[src/rtl/uart_pkg.sv]
// UART shared definitions: FSM state encoding, default data width
// and parity-type constants, common to the transmitter and receiver.
package uart_pkg;

   localparam int UART_DATA_WIDTH = 8;

   localparam logic EVEN = 1'b0;
   localparam logic ODD  = 1'b1;

   typedef enum logic [2:0] {
      IDLE   = 3'd0,
      START  = 3'd1,
      DATA   = 3'd2,
      PARITY = 3'd3,
      STOP   = 3'd4
   } uart_state_t;

endpackage

[src/rtl/uart_tx_parity_gen.sv]
// UART transmit parity generator: XOR of the data for even parity,
// XNOR for odd parity, so data plus parity carries the chosen count.
module uart_tx_parity_gen
   import uart_pkg::*;
#(
   parameter int DATA_WIDTH = UART_DATA_WIDTH
) (
   input  logic [DATA_WIDTH-1:0] data,
   input  logic                  par_typ,
   output logic                  par_bit
);

   always_comb begin
      par_bit = (par_typ == ODD) ? ~(^data) : ^data;
   end

endmodule

[src/rtl/uart_tx.sv]
// UART transmitter: start, LSB-first data, optional parity, stop.
// Define UART_TX_PRESCALE_EN to stretch each bit to Prescale clocks.
module uart_tx
   import uart_pkg::*;
#(
   parameter int DATA_WIDTH = UART_DATA_WIDTH
) (
   input  logic                  clk,
   input  logic                  rst,
   input  logic [DATA_WIDTH-1:0] P_DATA,
   input  logic                  Data_Valid,
   input  logic                  PAR_EN,
   input  logic                  PAR_TYP,
`ifdef UART_TX_PRESCALE_EN
   input  logic [5:0]            Prescale,
`endif
   output logic                  TX_OUT,
   output logic                  busy
);

   localparam int CW = (DATA_WIDTH > 1) ? $clog2(DATA_WIDTH) : 1;
   localparam logic [CW-1:0] LAST = CW'(DATA_WIDTH - 1);

   uart_state_t           state;
   uart_state_t           state_nx;
   logic [DATA_WIDTH-1:0] shreg;
   logic [DATA_WIDTH-1:0] shreg_nx;
   logic [CW-1:0]         bcnt;
   logic [CW-1:0]         bcnt_nx;
   logic                  par_en_q;
   logic                  par_q;
   logic                  par_bit;
   logic                  accept;
   logic                  tick;
   logic                  tx_d;
   logic                  busy_d;

   assign accept = (state == IDLE) && Data_Valid;

   uart_tx_parity_gen #(
      .DATA_WIDTH(DATA_WIDTH)
   ) u_parity_gen (
      .data   (P_DATA),
      .par_typ(PAR_TYP),
      .par_bit(par_bit)
   );

`ifdef UART_TX_PRESCALE_EN
   logic [5:0] pcnt;
   logic [5:0] pre_q;

   assign tick = (pcnt == pre_q - 6'd1);

   // Prescale of 0 or 1 both mean one clock per bit
   always_ff @(posedge clk or posedge rst) begin
      if (rst) begin
         pcnt  <= 6'd0;
         pre_q <= 6'd1;
      end else if (accept) begin
         pcnt  <= 6'd0;
         pre_q <= (Prescale > 6'd1) ? Prescale : 6'd1;
      end else if (state == IDLE || tick) begin
         pcnt  <= 6'd0;
      end else begin
         pcnt  <= pcnt + 6'd1;
      end
   end
`else
   assign tick = 1'b1;
`endif

   always_ff @(posedge clk or posedge rst) begin
      if (rst) begin
         state <= IDLE;
      end else begin
         state <= state_nx;
      end
   end

   always_comb begin
      state_nx = state;
      shreg_nx = shreg;
      bcnt_nx  = bcnt;
      unique case (state)
         IDLE: begin
            if (Data_Valid) begin
               state_nx = START;
               shreg_nx = P_DATA;
               bcnt_nx  = '0;
            end
         end
         START: begin
            if (tick) state_nx = DATA;
         end
         DATA: begin
            if (tick) begin
               shreg_nx = shreg >> 1;
               if (bcnt == LAST) begin
                  bcnt_nx  = '0;
                  state_nx = par_en_q ? PARITY : STOP;
               end else begin
                  bcnt_nx  = bcnt + CW'(1);
               end
            end
         end
         PARITY: begin
            if (tick) state_nx = STOP;
         end
         STOP: begin
            if (tick) state_nx = IDLE;
         end
         default: state_nx = IDLE;
      endcase
   end

   // Decoded from the next state so TX_OUT lines up with the state
   always_comb begin
      tx_d   = 1'b1;
      busy_d = (state_nx != IDLE);
      unique case (state_nx)
         START:   tx_d = 1'b0;
         DATA:    tx_d = shreg_nx[0];
         PARITY:  tx_d = par_q;
         default: tx_d = 1'b1;
      endcase
   end

   always_ff @(posedge clk or posedge rst) begin
      if (rst) begin
         shreg    <= '0;
         bcnt     <= '0;
         par_en_q <= 1'b0;
         par_q    <= 1'b0;
         TX_OUT   <= 1'b1;
         busy     <= 1'b0;
      end else begin
         shreg  <= shreg_nx;
         bcnt   <= bcnt_nx;
         TX_OUT <= tx_d;
         busy   <= busy_d;
         if (accept) begin
            par_en_q <= PAR_EN;
            par_q    <= par_bit;
         end
      end
   end

endmodule

[config.mk]
export PLATFORM = ihp-sg13g2
export DESIGN_NAME = uart_tx
export DESIGN_NICKNAME = d
export VERILOG_FILES = /design/src/rtl/uart_pkg.sv /design/src/rtl/uart_tx_parity_gen.sv /design/src/rtl/uart_tx.sv
export SDC_FILE = /design/constraint.sdc
export NUM_CORES = 1
export LEC_CHECK = 0
export BUFFER_PORTS_ARGS = -buffer_cell sg13g2_buf_4
export CORE_AREA = 24 24 87 90
export DETAILED_ROUTE_END_ITERATION = 8
export DIE_AREA = 0 0 111 114
export PLACE_DENSITY = 0.65
export SLEW_MARGIN = 20
export SYNTH_ARGS = -nofsm -noshare
export SYNTH_HDL_FRONTEND = slang
export SYNTH_SLANG_ARGS = --single-unit
[constraint.sdc]
create_clock -name clk -period 2.6 [get_ports clk]
set_clock_uncertainty 0.1 [all_clocks]
set_input_delay 0.78 -clock clk [delete_from_list [all_inputs] [get_ports clk]]
set_output_delay 0.78 -clock clk [all_outputs]
set_load 0.1 [all_outputs]
==> Yosys cells after proc, flatten, opt, wreduce, memory -nomap -nowiden <==
Cells that the tools add are included.
{ "word_totals": {"ff_bits": 18, "in_bits": 13, "out_inout_bits": 2} }
{ "op_classes": {"addsub": 1, "n_eq_ne": 8, "n_mux": 11, "n_bitwise": 1, "reduce_logical": 6} }
{ "ops": {"columns": ["operator", "n"], "rows": [
  ["$pmux W8 S2", 1],
  ["$mux W3", 5],
  ["$eq A3 B2 Y1 const B", 4],
  ["$pmux W3 S4", 1],
  ["$mux W8", 1],
  ["$reduce_xor A8 Y1", 1],
  ["$eq A3 B1 Y1 const B", 2],
  ["$pmux W3 S2", 1],
  ["$add A3 B1 Y3 const B", 1],
  ["$eq A3 B3 Y1 const B", 1],
  ["$logic_not A3 Y1", 1],
  ["$pmux W1 S3", 1],
  ["$reduce_bool A3 Y1", 1],
  ["$ne A2 B2 Y1 const B", 1],
  ["$reduce_and A2 Y1", 1],
  ["$reduce_bool A2 Y1", 1],
  ["$logic_and A1 B1 Y1", 1],
  ["$mux W1", 1],
  ["$not A1 Y1", 1]
]} }

==> Longest topological paths before layout <==
Gate-level depths: netlist of run 1.
{ "logic_depth": {"ltp_word": 5, "ltp_mapped": 5, "depth_no_buf": 5} }

==> Cells and area by module <==
Synthesis of run 1 repeated with hierarchy kept, for this count alone.
{ "hier_totals": {"hier_cells": 93, "area_unflattened_um2": 1652.6} }
{ "modules_own_cells": {"columns": ["module", "instances", "cells_each", "area_each_um2"], "rows": [
  ["uart_tx", 1, 85, 1536.5],
  ["uart_tx_parity_gen", 1, 8, 116.1]
]} }

==> Worst setup path before layout of run 1 <==
No wires, ideal clock.
{ "synth_path": {"path_kind": "input to register", "from": "in P_DATA[7]", "to": "reg par_q", "t_arrival_ns": 1.279, "t_required_ns": 2.378, "setup_slack_ns": 1.099, "stages": 5, "cell_sequence": "xnor2_1 xnor2_1 xnor2_1 xnor2_1 mux2_1"} }
{ "synth_via": {"elab_chain_cells": 3} }
{ "synth_rtl": {"columns": ["item", "line_no", "rtl"], "rows": [
  ["start, declared", "uart_tx.sv:10", "input logic [DATA_WIDTH-1:0] P_DATA,"],
  ["$reduce_xor A8 Y1 *", "uart_tx_parity_gen.sv:14", "par_bit = (par_typ == ODD) ? ~(^data) : ^data;"],
  ["$not A1 Y1", "uart_tx_parity_gen.sv:14", null],
  ["$mux W1 *", "uart_tx_parity_gen.sv:14", null],
  ["end signal, assigned", "uart_tx.sv:143", "par_q <= par_bit;"],
  ["end, declared", "uart_tx.sv:31", "logic par_q;"]
]} }
Every way passes the cells marked *; elsewhere a longest branch is shown, timed or not.
A chain may end at the register's enable or synchronous reset.

==> Final worst setup path of run 1 <==
{ "layout_path": {"from": "in Data_Valid", "to": "reg par_q"} }
{ "layout_via": {"elab_chain_cells": 1} }
{ "layout_rtl": {"columns": ["item", "line_no", "rtl"], "rows": [
  ["start, declared", "uart_tx.sv:11", "input logic Data_Valid,"],
  ["$logic_and A1 B1 Y1", "uart_tx.sv:38", "assign accept = (state == IDLE) && Data_Valid;"]
]} }
Every way passes these cells.

==> results of run 1 <==
==> path summary, 6_finish.rpt <==
check                           startpoint        to  slack, ns  cells past startpoint
min in group asynchronous              rst  par_en_q       0.79                      2
worst max register to register    state[0]    TX_OUT       1.47                      6
max in group asynchronous              rst   bcnt[0]       1.30                      3
worst min register to register       par_q    TX_OUT       0.19                      1
worst max-delay path            Data_Valid     par_q       1.09                      5
worst min-delay path                 par_q    TX_OUT       0.19                      1
==> kinds of logic (layout without fill, tap and decap cells) <==
family                    Yosys count  after routing  synth area share
AOI/OAI and AO/OA                  18             18             0.118
buffers and inverters               9             33            0.0352
muxes                               2              2            0.0235
and+or+nand+nor                    33             33             0.178
DFF                                18             18             0.570
xor gates and xnor gates            8              8            0.0750
==> critical path, delay by kind of cell <==
| kind | cells | cell delay (ns) |
|---|---|---|
| buffers and inverters | 3 | 0.33 |
| multiplexers | 1 | 0.20 |
| AND/OR/NAND/NOR | 1 | 0.18 |
==> synth_stat cells, drive strengths merged (3+ instances only) <==
cell type	number	area (um2)
inv	7	38.1
dfrbpq	18	882
a22oi	9	97.6
xnor2	6	87.1
nand2b	3	27.2
nor2	5	39.9
o21ai	6	54.4
nand2	18	131
==> power breakdown <==
part / internal (mW) / switching (mW)
registers: 0.537 / 0.0495
clock network: 0.0404 / 0.0602
logic: 0.112 / 0.169
==> area by class of cell <==
| class | instances | area [um2] | share of cell area |
|---|---|---|---|
| Clock buffer | 5 | 45.4 | 0.0248 |
| Clock inverter | 2 | 10.9 | 0.00596 |
| Inverter | 7 | 38.1 | 0.0209 |
| Multi-Input combinational cell | 61 | 611 | 0.335 |
| Sequential cell | 18 | 882 | 0.483 |
| Timing Repair Buffer | 19 | 240 | 0.131 |
==> per-stage QoR <==
stage                util  total power, mW  setup slack [ns]
floorplan               -            0.790              1.10
global placement    0.466            0.866             0.938
detailed placement  0.466            0.873             0.874
CTS                 0.480            0.972              1.07
global route        0.480             1.03              1.05
finish              0.480            0.968              1.09
==> flip-flops by register name, indices dropped and copies added (netlist names) <==
signal,flops
bcnt,3
state,3
TX_OUT,1
shreg,8
busy,1
par_en_q,1
par_q,1
==> cells in the final DEF, fill, tap and decap left out, types with 4 or more instances in the layout <==
master / n
a22oi_1: 9
buf_1: 5
buf_2: 5
buf_4: 14
dfrbpq_1: 18
inv_1: 9
nand2_1: 18
nor2_1: 4
o21ai_1: 6
xnor2_1: 6
==> per-layer routing <==
| metal | vias up | share of wire |
|---|---|---|
| Metal1 | 355 | - |
| Metal2 | 307 | 0.48 |
| Metal3 | 8 | 0.50 |
| Metal4 | 0 | 0.016 |
| Metal5 | - | 0 |
==> impl_metrics.ini, run 1 <==
[floorplanning]
fp-row-count = 16
ios = 15
die-area_um2 = 12700
initial_core_util = 0.407
die_x_um = 111
n_tap_cell = 0
core_um2 = 3800
die_h_um = 114

[timing]
fin_crit_ns = 1.51
rsz0062_at_grt = false
slew_headroom = 0.910
hold_ws_ns = 0.191
drv_slew = 0
setup_tns_ns = 0
period_share = 0.582
fmax_mhz = 661
worstMarginPinSlew_ns = 0.226
drv_fanout = 0
setup_viol = 0
hold_viol_final = 0

[cts]
cts_max_level = 2
tritoncts = done
clock_latency_ns = 0.20
cts_buffers = 5
root_buffer = buf_2
clock_sink_count = 18
hold_buffers = 0
cts_resized = 0
clockBufferDepth = 2
post-cts-setup-buffers = 0
clk_pin_slew_ns = 0.05

[critical_path]
worstPathCellList = buf_4 > inv_1 > nor4_2 > buf_1 > mux2_1
end_kind = flip-flop
critPathRequiredTime_ns = 2.58
start_kind = input port
crit_path_top_delay_cell = buf_1
critPathKind = in2reg
cp_max_fo = 8
arrival_ns = 1.49
max_stage_delay_ns = 0.22

[cells_and_area]
final_area_um2 = 1830
fin_nets = 125
fin_cells = 112
fillCellCount = 230
final_layout_size_suffix_gt1_frac = 0.188
antenna_cells = 0
syn_to_final_growth_pct = 18.1

[global_route]
grt_pass1_wl_um = 4340
metal3_usage = 0.0571
grt_max_degree = 9
grt.metal2_usage = 0.0791
grt_remaining_overflow = 0
antenna_found_initial = 0
busiest_layer = Metal2
use_metal4 = 0
grt_pass1_vias = 729
grt.total_usage = 0.0334

[yosys]
netlist_instances = 88
synth_flop_cell = dfrbpq_1
yosysWarnings = 1
ys_ff_latch = 18
netlist_area_um2 = 1550
ys_seq_area_frac = 0.570
syn_nets = 101
ys_types = 20
avgSynthCellArea_um2 = 17.6

[detailed_routing]
dr_wl_metal4_um = 43
dr.pass1.iters = 4
metal2_length_um = 1310
post_drt_wl_per_cell_um = 24.2
drt_iter0_markers = 17
drc = 0
antenna_left = 0
vias = 670
metal3_wirelength_um = 1360
totalWireLength_um = 2710
routed_via_density = 5.98

[placement]
dp_hpwl_um = 2130
place_inst = 105
place_area_um2 = 1770
port_buffers = 14
gp_congestion = 0.479

[power_and_ir_drop]
powerDensity_nw_per_um2 = 530
p_leak_nw = 131
peakVddDrop_mv = 3.68

[run_status]
outcome = finished clean

[hold_path]
hold_path_class = reg2reg

[job]
cap_viol_max_count = 0
Note: power is estimated with default switching activity, not from simulation.
==> inputs of run 2 (changes only) <==
Clock period 2.6 ns to 1.52 ns, I/O delays scaled along.
==> run 2 against run 1 <==
Hold slack gained 0.0071 ns. Sequential power grew 72%. Global-route usage shrank 0.16 points. Non-clock buffer count is the same. Die area is the same. Critical path type unchanged. Largest cell class unchanged.
==> impl_metrics.ini, run 2 (synthesis results as in run 1) <==
[power_and_ir_drop]
total_power_mw = 1.65
powerDensity_nw_per_um2 = 904
peakVddDrop_mv = 7.85
p_leak_nw = 132

[detailed_routing]
drc = 0
post_drt_wl_per_cell_um = 23.0
antenna_left = 0
dr.pass1.iters = 4
drt_iter0_markers = 52
routed_via_density = 5.78
totalWireLength_um = 2580
vias = 647

[cells_and_area]
final_layout_size_suffix_gt1_frac = 0.196
fillCellCount = 229
fin_nets = 125
regMostFlops = shreg
multi_input_area_um2 = 611
antenna_cells = 0
register_area_um2 = 882
largest_reg_flops = 8
syn_to_final_growth_pct = 18.2
reg_top3 = shreg x8, bcnt x3, state x3
final_cell_mix = dfrbpq_1, nand2_1, buf_4

[timing]
fmax_mhz = 872
rsz0062_at_grt = false
slew_headroom = 0.878
worstMarginPinSlew_ns = 0.307
drv_fanout = 0
fin_crit_ns = 1.15
setup_viol = 0
setup_tns_ns = 0
hold_viol_final = 0
period_share = 0.754
drv_slew = 0

[placement]
gp_congestion = 0.479
dp_hpwl_um = 2100
port_buffers = 14

[cts]
cts_buffers = 5
clockBufferDepth = 2
root_buffer = buf_2
clk_pin_slew_ns = 0.06
tritoncts = done
clock_latency_ns = 0.19
post-cts-setup-buffers = 0
clock_sink_count = 18
cts_resized = 0
hold_buffers = 0
cts_max_level = 2

[floorplanning]
ios = 15
die-area_um2 = 12700
initial_core_util = 0.407
core_um2 = 3800
die_x_um = 111
fp-row-count = 16
die_h_um = 114
n_tap_cell = 0

[critical_path]
max_stage_delay_ns = 0.22
cp_top_family = buffers and inverters
worstPathCellList = buf_4 > inv_1 > nor4_2 > buf_1 > a22oi_1 > inv_1
path_depth = 6
critPathKind = in2reg
crit_path_top_delay_cell = buf_1
arrival_ns = 1.13
cpMostUsedCell = inv_1
cp_max_fo = 7
crit_buf_inv = 4
critPathRequiredTime_ns = 1.50
end_kind = flip-flop
worstRegToRegCells = 4
start_kind = input port

[hold_path]
hold_depth = 2
hold_path_class = reg2reg

[global_route]
grt_pass1_wl_um = 4170
grt_remaining_overflow = 0
antenna_found_initial = 0
grt.total_usage = 0.0317
grt_max_degree = 9
grt_pass1_vias = 685

[run_status]
outcome = finished clean

[job]
cap_viol_max_count = 0
[run 2: path summary, 6_finish.rpt]
kind / startpoint / endpoint / slack, ns
worst min-delay path: shreg[2] / shreg[2] / 0.20
min in group asynchronous: rst / par_en_q / 0.47
max in group asynchronous: rst / bcnt[2] / 0.61
worst max-delay path: Data_Valid / shreg[7] / 0.37
worst max register to register: state[1] / shreg[5] / 0.43
worst min register to register: shreg[2] / shreg[2] / 0.20
[run 2: layout make-up]
type,count,share of cell area
multi-input combinational,61,0.334
inverter,7,0.0208
clock buffer,5,0.0248
sequential,18,0.482
timing repair buffer,19,0.132
clock inverter,2,0.00595
[run 2: metrics by stage]
| step | setup WS, ns | std cells | utilization | cell area [um2] | hold slack, ns |
|---|---|---|---|---|---|
| after global placement | 0.196 | 105 | 0.466 | 1770 | 0.173 |
| final | 0.374 | 112 | 0.481 | 1830 | 0.199 |
| after floorplan | 0.343 | 88 | - | 1550 | 0.156 |
| after CTS | 0.378 | 112 | 0.481 | 1830 | 0.198 |
| after global routing | 0.305 | 112 | 0.481 | 1830 | 0.210 |
| after detailed placement | 0.173 | 105 | 0.466 | 1770 | 0.183 |
[run 2: tightest hold or removal path, stage by stage, from the launching register on]
cell	delay, ns
dfrbpq_1	0.19
nand2_1	0.04
nand2_1	0.05
[run 2: per-layer routing]
layer	vias to the layer above	routed length (um)	GRT usage	share of wire
Metal5	-	0	0	0
Metal4	0	21	0	0.0081
Metal3	5	1310	0.0548	0.51
Metal2	287	1240	0.0744	0.48
Metal1	355	-	-	-
[run 2: power by group]
part	total [mW]	internal [mW]	switching, mW
clock	0.172	0.0692	0.103
sequential	1.01	0.919	0.0860
combinational	0.476	0.192	0.284
